<file path="config.mk">
export PLATFORM = asap7
export DESIGN_NAME = irq_priority_unit
export DESIGN_NICKNAME = d
export VERILOG_FILES = /design/src/rtl/pic_pkg.sv /design/src/rtl/prio_rotate_encoder.sv /design/src/rtl/irq_priority_unit.sv
export SDC_FILE = /design/constraint.sdc
export NUM_CORES = 1
export LEC_CHECK = 0
export ABC_AREA = 1
export BUFFER_PORTS_ARGS = -buffer_cell BUFx2_ASAP7_75t_R
export CAP_MARGIN = 20
export CORE_AREA = 1 1 10.3 10.5
export CORNER = BC
export DETAILED_ROUTE_END_ITERATION = 8
export DIE_AREA = 0 0 11.3 11.5
export PLACE_DENSITY_LB_ADDON = 0.15
export SLEW_MARGIN = 30
export SYNTH_ARGS = -nofsm -noshare
export SYNTH_HDL_FRONTEND = slang
export SYNTH_SLANG_ARGS = --single-unit
</file>
<file path="constraint.sdc">
# times in ps, capacitances in fF
create_clock -name clk -period 260 [get_ports clk]
set_input_delay 26 -clock clk [delete_from_list [all_inputs] [get_ports clk]]
set_output_delay 26 -clock clk [all_outputs]
set_load 1 [all_outputs]
</file>
<file path="src/rtl/pic_pkg.sv">
// Shared types and constants for the PIC priority path: FSM states, level index,
// spurious vector and the fixed request-line count.
package pic_pkg;

  localparam int NUM_IR = 8;

  typedef logic [2:0] level_t;

  typedef enum logic {
    ST_IDLE = 1'b0,
    ST_ACK1 = 1'b1
  } state_t;

  localparam level_t SPURIOUS_ID = 3'd7;

  // Distance from the priority base; 0 is the highest priority.
  function automatic level_t rank(level_t lvl, level_t base);
    return level_t'(lvl - base);
  endfunction

endpackage

</file>
<file path="src/rtl/prio_rotate_encoder.sv">
// Rotating priority encoder: returns the set request bit closest (circularly)
// to i_base, with a valid flag when any request bit is set.
module prio_rotate_encoder
  import pic_pkg::*;
(
  input  logic [7:0] i_req,
  input  logic [2:0] i_base,
  output logic       o_valid,
  output logic [2:0] o_idx
);

  always_comb begin
    o_valid = |i_req;
    o_idx   = '0;
    // Walk from lowest to highest priority so the last hit is the winner.
    for (int i = NUM_IR - 1; i >= 0; i--) begin
      if (i_req[level_t'(i_base + 3'(i))]) o_idx = level_t'(i_base + 3'(i));
    end
  end

endmodule

</file>
<file path="src/rtl/irq_priority_unit.sv">
// IRR/ISR/priority stage of the PIC: synchronises IR lines, resolves priority,
// runs the two-pulse INTA acknowledge and EOI. Optional macro PRI_ROTATE_EN adds rotation.
module irq_priority_unit
  import pic_pkg::*;
#(
  parameter int SYNC_STAGES = 2
) (
  input  logic       clk,
  input  logic       rst_n,
  input  logic [7:0] ir,
  input  logic       ltim,
  input  logic [7:0] imr,
  input  logic       aeoi,
  input  logic       inta_pulse,
  input  logic       eoi_valid,
  input  logic       eoi_specific,
  input  logic [2:0] eoi_level,
`ifdef PRI_ROTATE_EN
  input  logic       rotate,
`endif
  output logic       int_req,
  output logic [7:0] irr,
  output logic [7:0] isr,
  output logic [2:0] vector_id,
  output logic       ack_busy
);

  logic [7:0] r_sync [SYNC_STAGES];
  logic [7:0] r_ir_prev;
  logic [7:0] r_irr;
  logic [7:0] r_isr;
  level_t     r_vector_id;
  logic       r_int_req;
  logic       r_ack_busy;
  logic       r_spurious;
  state_t     r_state;

  level_t     w_base;
  logic [7:0] w_ir_s;
  logic       w_cand_vld;
  level_t     w_cand;
  logic       w_isr_vld;
  level_t     w_isr_top;
  logic       w_eoi_do;
  level_t     w_eoi_lvl;
  logic [7:0] w_isr_eoi;
  logic       w_cand_ok;
  logic       w_ack;
  logic       w_aeoi_clr;
  logic [7:0] w_cand_mask;
  logic [7:0] w_vid_mask;
  logic [7:0] w_irr_set;
  logic [7:0] w_irr_next;
  logic [7:0] w_isr_next;

  always_ff @(posedge clk or negedge rst_n) begin
    if (!rst_n) begin
      for (int i = 0; i < SYNC_STAGES; i++) r_sync[i] <= '0;
      r_ir_prev <= '0;
    end else begin
      r_sync[0] <= ir;
      for (int i = 1; i < SYNC_STAGES; i++) r_sync[i] <= r_sync[i-1];
      r_ir_prev <= w_ir_s;
    end
  end

  assign w_ir_s = r_sync[SYNC_STAGES-1];

`ifdef PRI_ROTATE_EN
  level_t r_base;
  assign w_base = r_base;
`else
  assign w_base = '0;
`endif

  prio_rotate_encoder u_cand_enc (
    .i_req   (r_irr & ~imr),
    .i_base  (w_base),
    .o_valid (w_cand_vld),
    .o_idx   (w_cand)
  );

  prio_rotate_encoder u_isr_enc (
    .i_req   (r_isr),
    .i_base  (w_base),
    .o_valid (w_isr_vld),
    .o_idx   (w_isr_top)
  );

  // EOI is applied before the acknowledge so a same-cycle INTA sees the cleared ISR.
  always_comb begin
    w_eoi_do  = eoi_valid && w_isr_vld;
    w_eoi_lvl = eoi_specific ? eoi_level : w_isr_top;
    w_isr_eoi = r_isr;
    if (w_eoi_do) w_isr_eoi[w_eoi_lvl] = 1'b0;

    w_cand_ok = w_cand_vld;
    for (int j = 0; j < NUM_IR; j++) begin
      if (w_isr_eoi[j] && (rank(3'(j), w_base) <= rank(w_cand, w_base))) w_cand_ok = 1'b0;
    end

    w_ack       = (r_state == ST_IDLE) && inta_pulse && w_cand_ok;
    w_aeoi_clr  = (r_state == ST_ACK1) && inta_pulse && aeoi && !r_spurious;
    w_cand_mask = 8'b1 << w_cand;
    w_vid_mask  = 8'b1 << r_vector_id;

    w_irr_set  = ltim ? w_ir_s : (r_irr | (w_ir_s & ~r_ir_prev));
    w_irr_next = w_ack ? (w_irr_set & ~w_cand_mask) : w_irr_set;
    w_isr_next = w_ack ? (w_isr_eoi | w_cand_mask) : w_isr_eoi;
    if (w_aeoi_clr) w_isr_next = w_isr_next & ~w_vid_mask;
  end

  always_ff @(posedge clk or negedge rst_n) begin
    if (!rst_n) begin
      r_state     <= ST_IDLE;
      r_irr       <= '0;
      r_isr       <= '0;
      r_vector_id <= '0;
      r_int_req   <= 1'b0;
      r_ack_busy  <= 1'b0;
      r_spurious  <= 1'b0;
    end else begin
      r_irr <= w_irr_next;
      r_isr <= w_isr_next;
      case (r_state)
        ST_IDLE: begin
          if (inta_pulse) begin
            r_state     <= ST_ACK1;
            r_ack_busy  <= 1'b1;
            r_int_req   <= 1'b0;
            r_vector_id <= w_cand_ok ? w_cand : SPURIOUS_ID;
            r_spurious  <= !w_cand_ok;
          end else begin
            r_int_req <= w_cand_ok;
          end
        end
        ST_ACK1: begin
          r_int_req <= 1'b0;
          if (inta_pulse) begin
            r_state    <= ST_IDLE;
            r_ack_busy <= 1'b0;
          end
        end
        default: r_state <= ST_IDLE;
      endcase
    end
  end

`ifdef PRI_ROTATE_EN
  // An AEOI rotation on the second INTA takes precedence over a same-cycle EOI rotation.
  always_ff @(posedge clk or negedge rst_n) begin
    if (!rst_n) begin
      r_base <= '0;
    end else if (w_aeoi_clr && rotate) begin
      r_base <= level_t'(r_vector_id + 3'd1);
    end else if (w_eoi_do && rotate) begin
      r_base <= level_t'(w_eoi_lvl + 3'd1);
    end
  end
`endif

  assign int_req   = r_int_req;
  assign irr       = r_irr;
  assign isr       = r_isr;
  assign vector_id = r_vector_id;
  assign ack_busy  = r_ack_busy;

endmodule

</file>
<file path="asap7_excerpts/config.mk">
# Some lines of asap7/config.mk
# The design's config.mk overrides what is set with ?=.
export DONT_USE_CELLS          = *x1p*_ASAP7* *xp*_ASAP7*
export DONT_USE_CELLS          += SDF* ICG*
export IO_PLACER_H             ?= M4
export IO_PLACER_V             ?= M5
export MIN_ROUTING_LAYER       ?= M2
export MIN_CLK_ROUTING_LAYER   ?= M4
export MAX_ROUTING_LAYER       ?= M7
</file>
<file path="asap7_excerpts/tech.lef">
# Some lines of asap7/lef/asap7_tech_1x_201209.lef
LAYER M2
  TYPE ROUTING ;
  DIRECTION HORIZONTAL ;
  WIDTH 0.018 ;
  PITCH 0.045 0.036 ;
END M2
LAYER M3
  TYPE ROUTING ;
  DIRECTION VERTICAL ;
  PITCH 0.036 ;
  WIDTH 0.018 ;
END M3
LAYER M4
  TYPE ROUTING ;
  DIRECTION HORIZONTAL ;
  PITCH 0.048 ;
  WIDTH 0.024 ;
END M4
LAYER M5
  TYPE ROUTING ;
  DIRECTION VERTICAL ;
  PITCH 0.048 ;
  WIDTH 0.024 ;
END M5
LAYER M6
  TYPE ROUTING ;
  DIRECTION HORIZONTAL ;
  PITCH 0.064 ;
  WIDTH 0.032 ;
END M6
LAYER M7
  TYPE ROUTING ;
  DIRECTION VERTICAL ;
  PITCH 0.064 ;
  WIDTH 0.032 ;
  TYPE ROUTING ;
  DIRECTION VERTICAL ;
END M7
# Some lines of asap7/lef/asap7sc7p5t_28_R_1x_220121a.lef
SITE asap7sc7p5t
  CLASS CORE ;
  SIZE 0.054 BY 0.270 ;
END asap7sc7p5t
</file>
<file path="asap7_excerpts/setRC.tcl">
# Some lines of asap7/setRC.tcl
# kohm/um and fF/um, for estimates until the routed wires are extracted.
set_layer_rc -layer M2 -resistance 4.62311E-02 -capacitance 1.84542E-01
set_layer_rc -layer M3 -resistance 3.63251E-02 -capacitance 1.53955E-01
set_layer_rc -layer M4 -resistance 2.03083E-02 -capacitance 1.89434E-01
set_layer_rc -layer M5 -resistance 1.93005E-02 -capacitance 1.71593E-01
set_layer_rc -layer M6 -resistance 1.18619E-02 -capacitance 1.76146E-01
set_layer_rc -layer M7 -resistance 1.25311E-02 -capacitance 1.47030E-01
set_wire_rc -signal -resistance 3.23151E-02 -capacitance 1.73323E-01
set_wire_rc -clock -resistance 5.13971E-02 -capacitance 1.44549E-01
</file>
<file path="asap7_excerpts/cells.lib">
/* An excerpt, not the whole library; the values are those that the flow read. It holds, for a
   selection of cell families, the type with the most instances after synthesis of run 1. It also
   covers part of the worst setup path after synthesis of run 1. Some of that path's arcs have their
   delay table, in full. Of an arc's conditions, only those that set its delay on the path are kept.
   Units and nominal conditions, the same in each file, are given once. Everything else is left out.
   */
/* asap7/lib/NLDM/asap7sc7p5t_AO_RVT_FF_nldm_211120.lib.gz */
library (asap7sc7p5t_AO_RVT_FF_nldm_211120) {
  delay_model : table_lookup;
  capacitive_load_unit (1,ff);
  leakage_power_unit : "1pW";
  time_unit : "1ps";
  voltage_unit : "1V";
  nom_temperature : 0;
  nom_voltage : 0.77;
  operating_conditions (PVT_0P77V_0C) {
    process : 1;
    temperature : 0;
    voltage : 0.77;
  }
  lu_table_template (delay_template_7x7_x1) {
    variable_1 : input_net_transition;
    variable_2 : total_output_net_capacitance;
  }
  cell (AO21x2_ASAP7_75t_R) {
    area : 0.10206;
    pin (Y) {
      direction : output;
      function : "(A1 * A2) + (B)";
      timing () {
        related_pin : "B";
        timing_sense : positive_unate;
        timing_type : combinational;
        when : "(!A1 * A2)";
        cell_fall (delay_template_7x7_x1) {
          index_1 ("5, 10, 20, 40, 80, 160, 320");
          index_2 ("1.44, 2.88, 5.76, 11.52, 23.04, 46.08, 92.16");
          values ( \
            "18.1785, 20.662, 24.7912, 32.0245, 45.6313, 72.3767, 125.708", \
            "19.3055, 21.7976, 25.9234, 33.1678, 46.769, 73.5159, 126.852", \
            "21.5549, 24.0298, 28.1465, 35.3374, 48.9402, 75.6825, 129.015", \
            "25.3365, 27.9075, 32.0717, 39.3803, 53.0092, 79.7705, 133.095", \
            "30.9682, 33.6506, 37.9979, 45.4387, 59.1884, 86.004, 139.345", \
            "39.6962, 42.5885, 47.068, 54.7201, 68.611, 95.5175, 148.943", \
            "52.7352, 55.9266, 61.0743, 69.0658, 83.0827, 109.917, 163.409" \
          );
        }
      }
    }
    pin (A1) {
      direction : input;
      capacitance : 0.619635;
    }
    pin (A2) {
      direction : input;
      capacitance : 0.635558;
    }
    pin (B) {
      direction : input;
      capacitance : 0.635811;
    }
  }
  cell (AOI21x1_ASAP7_75t_R) {
    area : 0.11664;
    leakage_power () {
      value : 80.7926;
    }
    pin (Y) {
      direction : output;
      function : "(!A1 * !B) + (!A2 * !B)";
    }
    pin (A1) {
      direction : input;
      capacitance : 1.23979;
    }
    pin (A2) {
      direction : input;
      capacitance : 1.08977;
    }
    pin (B) {
      direction : input;
      capacitance : 1.24162;
    }
  }
}
/* asap7/lib/NLDM/asap7sc7p5t_INVBUF_RVT_FF_nldm_220122.lib.gz */
library (asap7sc7p5t_INVBUF_RVT_FF_nldm_211120) {
  cell (INVx1_ASAP7_75t_R) {
    area : 0.04374;
    leakage_power () {
      value : 32.6162;
    }
    pin (Y) {
      direction : output;
      function : "!A";
    }
    pin (A) {
      direction : input;
      capacitance : 0.683716;
    }
  }
}
/* asap7/lib/NLDM/asap7sc7p5t_OA_RVT_FF_nldm_211120.lib.gz */
library (asap7sc7p5t_OA_RVT_FF_nldm_211120) {
  cell (OAI21x1_ASAP7_75t_R) {
    area : 0.11664;
    leakage_power () {
      value : 91.5746;
    }
    pin (Y) {
      direction : output;
      function : "(!A1 * !A2) + (!B)";
    }
    pin (A1) {
      direction : input;
      capacitance : 1.23921;
    }
    pin (A2) {
      direction : input;
      capacitance : 1.07892;
    }
    pin (B) {
      direction : input;
      capacitance : 1.37889;
    }
  }
}
/* asap7/lib/NLDM/asap7sc7p5t_SIMPLE_RVT_FF_nldm_211120.lib.gz */
library (asap7sc7p5t_SIMPLE_RVT_FF_nldm_250407) {
  lu_table_template (delay_template_7x7) {
    variable_1 : input_net_transition;
    variable_2 : total_output_net_capacitance;
  }
  cell (NOR2x1_ASAP7_75t_R) {
    area : 0.08748;
    cell_leakage_power : 45.8729;
    leakage_power () {
      value : 45.8729;
    }
    pin (Y) {
      direction : output;
      function : "(!A * !B)";
      timing () {
        related_pin : "B";
        timing_sense : negative_unate;
        timing_type : combinational;
        cell_rise (delay_template_7x7) {
          index_1 ("5, 10, 20, 40, 80, 160, 320");
          index_2 ("0.72, 1.44, 2.88, 5.76, 11.52, 23.04, 46.08");
          values ( \
            "5.97304, 7.93538, 11.7201, 19.1487, 33.8854, 63.3077, 122.093", \
            "7.35075, 9.4301, 13.2457, 20.7021, 35.4657, 64.9064, 123.721", \
            "9.11875, 11.9025, 16.3684, 23.8618, 38.6546, 68.128, 126.977", \
            "11.4874, 15.1058, 20.9371, 30.0901, 45.1159, 74.5354, 133.43", \
            "14.5919, 19.3293, 27.0275, 39.0425, 57.5385, 87.6138, 146.398", \
            "18.7822, 24.9336, 34.8863, 50.7146, 75.1764, 112.421, 172.605", \
            "24.3169, 32.3296, 45.2711, 65.9873, 98.0907, 147.468, 222.148" \
          );
        }
      }
    }
    pin (A) {
      direction : input;
      capacitance : 1.08944;
    }
    pin (B) {
      direction : input;
      capacitance : 1.10419;
    }
  }
}
/* asap7/lib/NLDM/asap7sc7p5t_SEQ_RVT_FF_nldm_220123.lib */
library (asap7sc7p5t_SEQ_RVT_FF_nldm_220123) {
  cell (DFFASRHQNx1_ASAP7_75t_R) {
    area : 0.37908;
    leakage_power () {
      value : 190.671;
    }
    pin (QN) {
      direction : output;
      function : "IQN";
    }
    pin (CLK) {
      direction : input;
      capacitance : 0.503152;
    }
    pin (D) {
      direction : input;
      capacitance : 0.623429;
    }
    pin (RESETN) {
      direction : input;
      capacitance : 0.802909;
    }
    pin (SETN) {
      direction : input;
      capacitance : 1.16446;
    }
    ff (IQN,IQNN) {
      clear : "!SETN";
      clocked_on : "CLK";
      next_state : "!D";
      preset : "!RESETN";
    }
  }
}
</file>
# == Use of the excerpt's cells after synthesis of run 1 ==
# synth_cells_by_type
lib_cell,count,total_area_um2
INVx1,53,2.318
DFFASRHQNx1,47,17.817
OAI21x1,20,2.333
NOR2x1,20,1.750
AOI21x1,18,2.100
AO21x2,3,0.306
other types (21),101,11.431
total,262,38.054

# == Worst setup path after synthesis of run 1, arc by arc ==
# No wires, ideal clock.
# synth_path_start
path_type,register to register
launch_clock_arrival_ps,0.0
# synth_path_arcs
lib_cell,pins,edge_in_out,input_transition_ps,load_fF,cell_delay_ps,t_out_ps
DFFASRHQNx1,CLK -> QN,rise -> rise,0.0,2.72,44.1,44.1
NOR2x2,A -> Y,rise -> fall,26.4,1.87,12.5,56.6
AO21x2,B -> Y,fall -> fall,13.4,3.83,23.9,80.5
INVx4,A -> Y,fall -> rise,13.9,2.87,7.1,87.7
NAND2x2,B -> Y,rise -> fall,8.3,4.55,9.4,97.1
NOR2x2,B -> Y,fall -> rise,13.7,7.07,16.3,113.4
NOR2x2,A -> Y,rise -> fall,25.1,3.63,15.1,128.4
INVx3,A -> Y,fall -> rise,19.2,2.23,8.3,136.7
NOR2x2,B -> Y,rise -> fall,9.8,2.44,8.5,145.2
NOR2x1,B -> Y,fall -> rise,16.9,1.10,9.9,155.2
NOR2x1,B -> Y,rise -> fall,12.8,1.05,8.5,163.7
NAND2x1,A -> Y,fall -> rise,11.0,2.23,13.9,177.6
NOR2x2,B -> Y,rise -> fall,18.9,3.68,12.4,190.1
BUFx12f,A -> Y,fall -> fall,15.7,19.78,19.4,209.5
NAND3x1,A -> Y,fall -> rise,13.6,2.22,14.2,223.7
AND2x4,A -> Y,rise -> rise,24.5,0.62,15.4,239.1
# synth_path_end
arrival_ps,239.1
t_required_ps,245.4
setup_slack_ps,6.4

==> results.py, run 1 <==
metrics = {
    "critical_path": {
        "critPathMaxStageDelay_ps": 56,
        "reg2reg_depth": 13,
        "path_depth": 13,
        "critPathLaunch": "isr[5]",
        "cp_top_family": "simple AND/OR/NAND/NOR gates",
        "crit_required_ps": 289,
        "cp_slowest_cell": "DFFASRHQNx1",
        "regToRegStartpoint": "isr[5]",
        "crit_type": "flip-flop to flip-flop",
        "critPathMaxFanout": 7,
        "crit_path_frequent_cell": "OAI21x1",
        "path_buf_inv": 2,
        "arrival_ps": 287,
        "cp-start-kind": "flip-flop",
        "worstPathCellList": "NAND2x2 -> OAI21x1 -> OAI21x1 -> INVx2 -> NAND3x1 -> OAI21x1 -> NOR2x1 -> NOR2x1 -> NAND2x1 -> NOR2x2 -> BUFx6f -> NAND2x2 -> OA21x2",
        "crit_path_end_kind": "flip-flop",
    },
    "sta": {
        "min_period_over_period": 0.993,
        "fin_crit_ps": 258,
        "relSlewSlack": 0.514,
        "tns_ps": 0,
        "timing.final.max_slew_violations": 0,
        "skew_ps": 5.05,
        "hold_viol_final": 0,
        "grt_setup_unrepaired": "yes",
        "fin_hold_ws_ps": 2.19,
        "fmax_mhz": 3870,
        "setup_viol": 0,
        "worst_slew_pin_slew_ps": 155,
    },
    "placed_design": {
        "hpwl_um": 558,
        "gp_congestion": 0.538,
        "port_buffers": 46,
    },
    "yosys": {
        "synth-warning-count": 1,
        "ys_types": 27,
        "netlist_area_sq_um": 38.1,
        "yosysSeqAreaShare": 0.468,
        "syn_avg_cell_area_sq_um": 0.145,
        "ys_ff_latch": 47,
        "syn_inst": 262,
    },
    "routing": {
        "wl_m2_um": 271,
        "drc_errors": 0,
        "drt_first_pass_iters": 3,
        "vias": 2629,
        "viasPerCell": 5.55,
        "wl_m4_um": 41,
        "dr_wl_m3_um": 350,
        "totalWireLength_um": 701,
        "drtIter0Drc": 23,
        "ant_nets": 0,
        "dr.max_layer_used": "M5",
        "routedWlPerCell_um": 1.48,
    },
    "clock_tree": {
        "cts_root_buf": "BUFx2",
        "clk_path_buf_depth": 2,
        "numCtsBuffers": 5,
        "cts_tree": "built",
        "cts-htree-levels": 2,
        "cts.sinks": 47,
        "worstSkewPairLatency_ps": 42,
        "clk_pin_slew_worst_paths_ps": 35,
    },
    "worst_hold_path": {
        "holdPathStages": 3,
        "holdCritStartpoint": "ir[5]",
        "min_path_type": "input pin to flip-flop",
    },
    "floorplanning": {
        "die_x_um": 11.3,
        "die_h_um": 11.5,
        "rows": 34,
        "io_pins": 47,
        "die-area_sq_um": 130,
        "start_util": 0.449,
        "core_area_sq_um": 84.8,
    },
    "power_and_ir_drop": {
        "peakVddDrop_v": 0.00817,
        "power.density_cell_area_mw_per_mm2": 23400,
        "power.total_mw": 1.18,
        "p_leak_nw": 25.2,
    },
    "layout": {
        "area_growth_pct": 32.5,
        "drive_above_1_share": 0.394,
        "num_antenna_cells": 0,
        "final_core_util": 0.595,
        "layout.nets": 431,
        "nFillCells": 483,
    },
    "grt": {
        "grt_pass1_wl_um": 1140,
        "grt_pass1_vias": 2415,
        "grt_usage": 0.0689,
        "grt.overflow.total": 0,
        "grt_max_degree": 48,
    },
    "run_status": {
        "status": "finished, final reports clean",
    },
    "flow_run": {
        "drv_cap": 0,
    },
}
-- final cells by class --
cell class	instances	area, sq um	share of cell area
flip-flops and latches	47	17.8	0.353
multi-input cells	149	17.2	0.341
clock buffers	7	0.773	0.0153
inverters	62	2.95	0.0584
repair buffers	93	7.32	0.145
clock inverters	1	0.321	0.00636
well taps	68	1.98	0.0393
tie cells	47	2.06	0.0408
-- path summary, 6_finish.rpt --
check | slack, ps | endpoint
min | 2 | r_sync[13]
max | 2 | r_spurious
min in group asynchronous | 7 | r_ir_prev[7]
max in group asynchronous | 216 | isr[4]
max reg2reg | 2 | r_spurious
min reg2reg | 30 | r_ir_prev[1]
-- registers in the layout, indices dropped and copies added (netlist names) --
register	cells
irr	8
int_req	1
r_spurious	1
w_ir_s	8
r_ir_prev	8
isr	8
r_state	1
r_sync	8
vector_id	3
ack_busy	1
-- layout by cell type, fill, tap and decap left out, types with 2 or more instances in the layout --
cell type | Yosys | routed
AND2x4 | 7 | 7
AOI21x1 | 18 | 18
BUFx3 | 0 | 29
INVx3 | 2 | 2
AO21x2 | 3 | 3
NOR2x1 | 20 | 19
AO21x1 | 11 | 11
NAND2x2 | 3 | 5
AND2x2 | 8 | 8
DFFASRHQNx1 | 47 | 47
NAND2x1 | 16 | 14
OAI21x1 | 20 | 20
NAND3x1 | 7 | 5
AND4x1 | 7 | 7
INVx2 | 5 | 6
INVx1 | 53 | 52
AND3x1 | 5 | 5
TIEHIx1 | 1 | 47
NAND3x2 | 4 | 6
BUFx2 | 1 | 67
NOR2x2 | 5 | 6
OR2x2 | 2 | 2
OA21x2 | 11 | 11
INVx4 | 2 | 2
-- power by group --
| group | total (mW) | leakage (nW) | switching (mW) | internal (mW) |
|---|---|---|---|---|
| registers | 0.344 | 5.51 | 0.0465 | 0.298 |
| logic | 0.671 | 19.0 | 0.382 | 0.290 |
| clock network | 0.167 | 0.692 | 0.0925 | 0.0740 |
-- kinds of logic after synthesis --
logic type | synth area share
other | 0.00115
AO/OA/AOI/OAI | 0.183
buffers and inverters | 0.0897
flip-flops | 0.468
AND/OR/NAND/NOR | 0.254
XOR/XNOR | 0.00421
-- Yosys cell counts --
cell | count | area (sq um)
NAND3x2 | 4 | 1.17
OAI21x1 | 20 | 2.33
BUFx2 | 1 | 0.0729
AOI22x1 | 1 | 0.146
OA21x2 | 11 | 1.12
OR2x2 | 2 | 0.175
BUFx6f | 1 | 0.146
INVx4 | 2 | 0.175
AND4x1 | 7 | 0.714
AND2x2 | 8 | 0.700
NAND2x1 | 16 | 1.40
AOI21x1 | 18 | 2.10
NAND3x1 | 7 | 1.12
NOR2x1 | 20 | 1.75
TIEHIx1 | 1 | 0.0437
AO21x1 | 11 | 0.962
BUFx12f | 1 | 0.262
DFFASRHQNx1 | 47 | 17.8
INVx1 | 53 | 2.32
NOR2x2 | 5 | 0.729
AND2x4 | 7 | 1.02
XNOR2x2 | 1 | 0.160
INVx3 | 2 | 0.146
INVx2 | 5 | 0.292
AO21x2 | 3 | 0.306
AND3x1 | 5 | 0.437
NAND2x2 | 3 | 0.437
-- repair_timing --
| item | in CTS | in global routing |
|---|---|---|
| endpoints found under the hold margin | 8 | 0 |
| setup endpoints to repair | 9 | 18 |
| hold buffers | 16 | 0 |
| gates resized for setup | 2 | 5 |
| pin swaps | 2 | 19 |
| setup buffers | 2 | 11 |
-- worst reg2reg max path: stages, from the launching register on --
cell,delay [ps]
DFFASRHQNx1,56
NAND2x2,19
OAI21x1,10
OAI21x1,19
INVx2,11
NAND3x1,17
OAI21x1,13
NOR2x1,12
NOR2x1,9
NAND2x1,12
NOR2x2,13
BUFx6f,21
NAND2x2,13
OA21x2,19
-- metal layers --
metal  global-route usage  vias up
M7                      0        -
M6                      0        0
M5                 0.0250        0
M4                 0.0215       36
M3                  0.136       90
M2                  0.157     1456
M1                      -     1047
-- per-stage QoR --
stage	instance area (sq um)	setup WS, ps	std cells
6_report	50.4	1.79	474
5_1_grt	50.4	-9.13	474
4_1_cts	49.1	0.310	463
3_5_place_dp	46.6	-1.07	437
3_3_place_gp	46.6	0.321	437
2_1_floorplan	40.1	6.37	308
(Power assumes the default switching activity.)
==> inputs of run 2 (changes only) <==
- ABC_AREA: 1 -> not set
- CORE_AREA: 1 1 10.3 10.5 -> 1 1 10.1 10.3
- DIE_AREA: 0 0 11.3 11.5 -> 0 0 11.1 11.3
- SLEW_MARGIN: 30 -> 25
- clock period: 260 -> 280 ps (I/O delays scaled with it)
==> run 2 against run 1 <==
Register-to-register slack better by 9 ps. Critical path depth is 5 lower. Synthesized cell count decreased by 9.5%. Count of clock-buffer cells in the layout fell by 2. Combinational power fell by 35%. Critical endpoint is now isr[3]. Highest routed layer unchanged.
==> results.py, run 2 <==
metrics = {
    "run_status": {
        "status": "finished, final reports clean",
    },
    "clock_tree": {
        "ctsResizeCount": 0,
        "cts_root_buf": "BUFx2",
        "cts_tree": "built",
        "cts.sinks": 47,
        "clk_path_buf_depth": 2,
        "clk_pin_slew_worst_paths_ps": 36,
        "worstSkewPairLatency_ps": 43,
        "numCtsBuffers": 5,
        "cts-htree-levels": 2,
    },
    "yosys": {
        "synth-warning-count": 1,
        "synth.area.top_cells": "DFFASRHQNx1, INVx1, OA21x2",
        "syn_avg_cell_area_sq_um": 0.151,
        "ys_ff_latch": 47,
        "syn_inst": 237,
        "yosysSeqAreaShare": 0.498,
        "synth_common_cells": "DFFASRHQNx1, INVx1, OA21x2",
        "netlist_area_sq_um": 35.8,
        "synth_ff_type": "DFFASRHQNx1",
        "synth_top_area_frac": 0.498,
        "yosysTopAreaCell": "DFFASRHQNx1",
        "ys_types": 35,
        "synth.most_common_cell": "DFFASRHQNx1",
        "async_reset_ff_frac": 1.00,
    },
    "floorplanning": {
        "start_util": 0.430,
        "die_x_um": 11.1,
        "die-area_sq_um": 125,
        "io_pins": 47,
        "die_h_um": 11.3,
        "rows": 34,
        "core_area_sq_um": 83.3,
    },
    "sta": {
        "min_period_over_period": 0.962,
        "fin_hold_ws_ps": 2.53,
        "skew_ps": 5.08,
        "fin_ws_ps": 10.6,
        "timing.final.max_slew_violations": 0,
        "setup_viol": 0,
        "relSlewSlack": 0.489,
        "worst_slew_pin_slew_ps": 164,
        "grt_setup_unrepaired": "no",
        "fin_crit_ps": 269,
        "fmax_mhz": 3710,
        "hold_viol_final": 0,
        "tns_ps": 0,
    },
    "layout": {
        "final_cells": 420,
        "drive_above_1_share": 0.358,
        "area_growth_pct": 25.2,
        "layout.nets": 377,
        "num_antenna_cells": 0,
        "nFillCells": 472,
        "multiInputGateArea_sq_um": 15.1,
        "seq_area_sq_um": 17.8,
        "layout_common_cells": "BUFx2, DFFASRHQNx1, TIEHIx1",
        "final_common_cell": "BUFx2",
    },
    "worst_hold_path": {
        "holdCritStartpoint": "inta_pulse",
        "min_path_type": "input pin to flip-flop",
    },
    "critical_path": {
        "regToRegSetupSlack_ps": 11,
        "crit_path_end_kind": "flip-flop",
        "crit_end": "isr[3]",
        "reg2reg_depth": 8,
        "r2r-end": "isr[3]",
        "crit_required_ps": 309,
        "critPathMaxFanout": 17,
        "critPathLaunch": "irr[1]",
        "arrival_ps": 299,
        "cp-start-kind": "flip-flop",
        "crit_type": "flip-flop to flip-flop",
        "regToRegStartpoint": "irr[1]",
    },
    "routing": {
        "totalWireLength_um": 690,
        "routedWlPerCell_um": 1.64,
        "ant_nets": 0,
        "vias": 2565,
        "drc_errors": 0,
        "viasPerCell": 6.11,
        "drt_first_pass_iters": 2,
        "drtIter0Drc": 33,
    },
    "placed_design": {
        "place_ws_ps": 17.7,
        "port_buffers": 46,
        "hpwl_um": 545,
        "gp_congestion": 0.591,
        "dpl.cell_count": 396,
    },
    "grt": {
        "use_m3": 0.142,
        "grt_pass1_wl_um": 1110,
        "grtUsagem2": 0.152,
        "gr-usage-m4": 0.0236,
        "grt_busiest_layer": "M2",
        "grt_max_degree": 48,
        "grt.overflow.total": 0,
        "grt_usage": 0.0700,
        "grt_pass1_vias": 2454,
    },
    "flow_run": {
        "drv_cap": 0,
    },
    "power_and_ir_drop": {
        "peakVddDrop_v": 0.00455,
        "p_leak_nw": 19.4,
        "power.total_uw": 902,
        "power.density_cell_area_mw_per_mm2": 20100,
    },
}
==> run 2: cell types whose count changed after synthesis, moves of 5 or more <==
cell and change:
INVx1 -12, AND2x4 -7, NOR2x2 -5, AO22x1 +5
NOR2x1 -11, OA21x2 +6, OAI21x1 -9, NAND2x1 -7
OA211x2 +6, NAND3x1 -7, OR3x1 +11
==> run 2: timing repair <==
action,4_1_cts,5_1_grt
setup endpoints to repair,0,0
endpoints found under the hold margin,8,0
setup buffers,0,0
hold buffers,16,0
==> run 2: worst min-delay path by stage <==
stage	cells after the start	end
2_1_floorplan	0	ack_busy
3_3_place_gp	1	r_sync[11]
3_5_place_dp	1	r_sync[14]
4_1_cts	3	int_req
5_1_grt	3	r_sync[11]
6_report	3	int_req
==> run 2: cell families after synthesis <==
family | synth area share
XOR/XNOR | 0.00448
AO/OA/AOI/OAI | 0.255
AND/OR/NAND/NOR | 0.162
other | 0.00122
flip-flops | 0.498
buffers and inverters | 0.0794
==> run 2: worst max-delay path: stages (launching register included) <==
cell and delay [ps]:
DFFASRHQNx1 57, OA22x2 29, OA211x2 35, NAND2x1 17, AO211x2 21, AO21x1 13
AND5x2 25, AND3x4 33, AO22x1 22
==> run 2: power by group <==
part,switching [mW],internal [mW],total (mW),leakage (nW)
combinational,0.232,0.204,0.436,13.5
clock,0.0923,0.0338,0.126,0.431
sequential,0.0627,0.278,0.340,5.52
==> run 2: cell type report <==
class | count | area share
Timing Repair Buffer | 66 | 0.109
Tap cell | 68 | 0.0442
Tie cell | 47 | 0.0459
Inverter | 46 | 0.0478
Clock inverter | 3 | 0.0111
Clock buffer | 5 | 0.00813
Sequential cell | 47 | 0.398
Multi-Input combinational cell | 138 | 0.337
==> run 2: metal layers <==
metal	share of wire	wire [um]
M4	0.071	49
M3	0.49	335
M5	0.046	32
M7	0	0
M2	0.39	272
M6	0	0
==> run 2: through the flow <==
step | instance area (sq um) | util
5_1_grt | 44.8 | 0.538
3_5_place_dp | 42.8 | 0.514
6_report | 44.8 | 0.538
2_1_floorplan | 37.8 | -
3_3_place_gp | 42.8 | 0.514
4_1_cts | 44.8 | 0.538
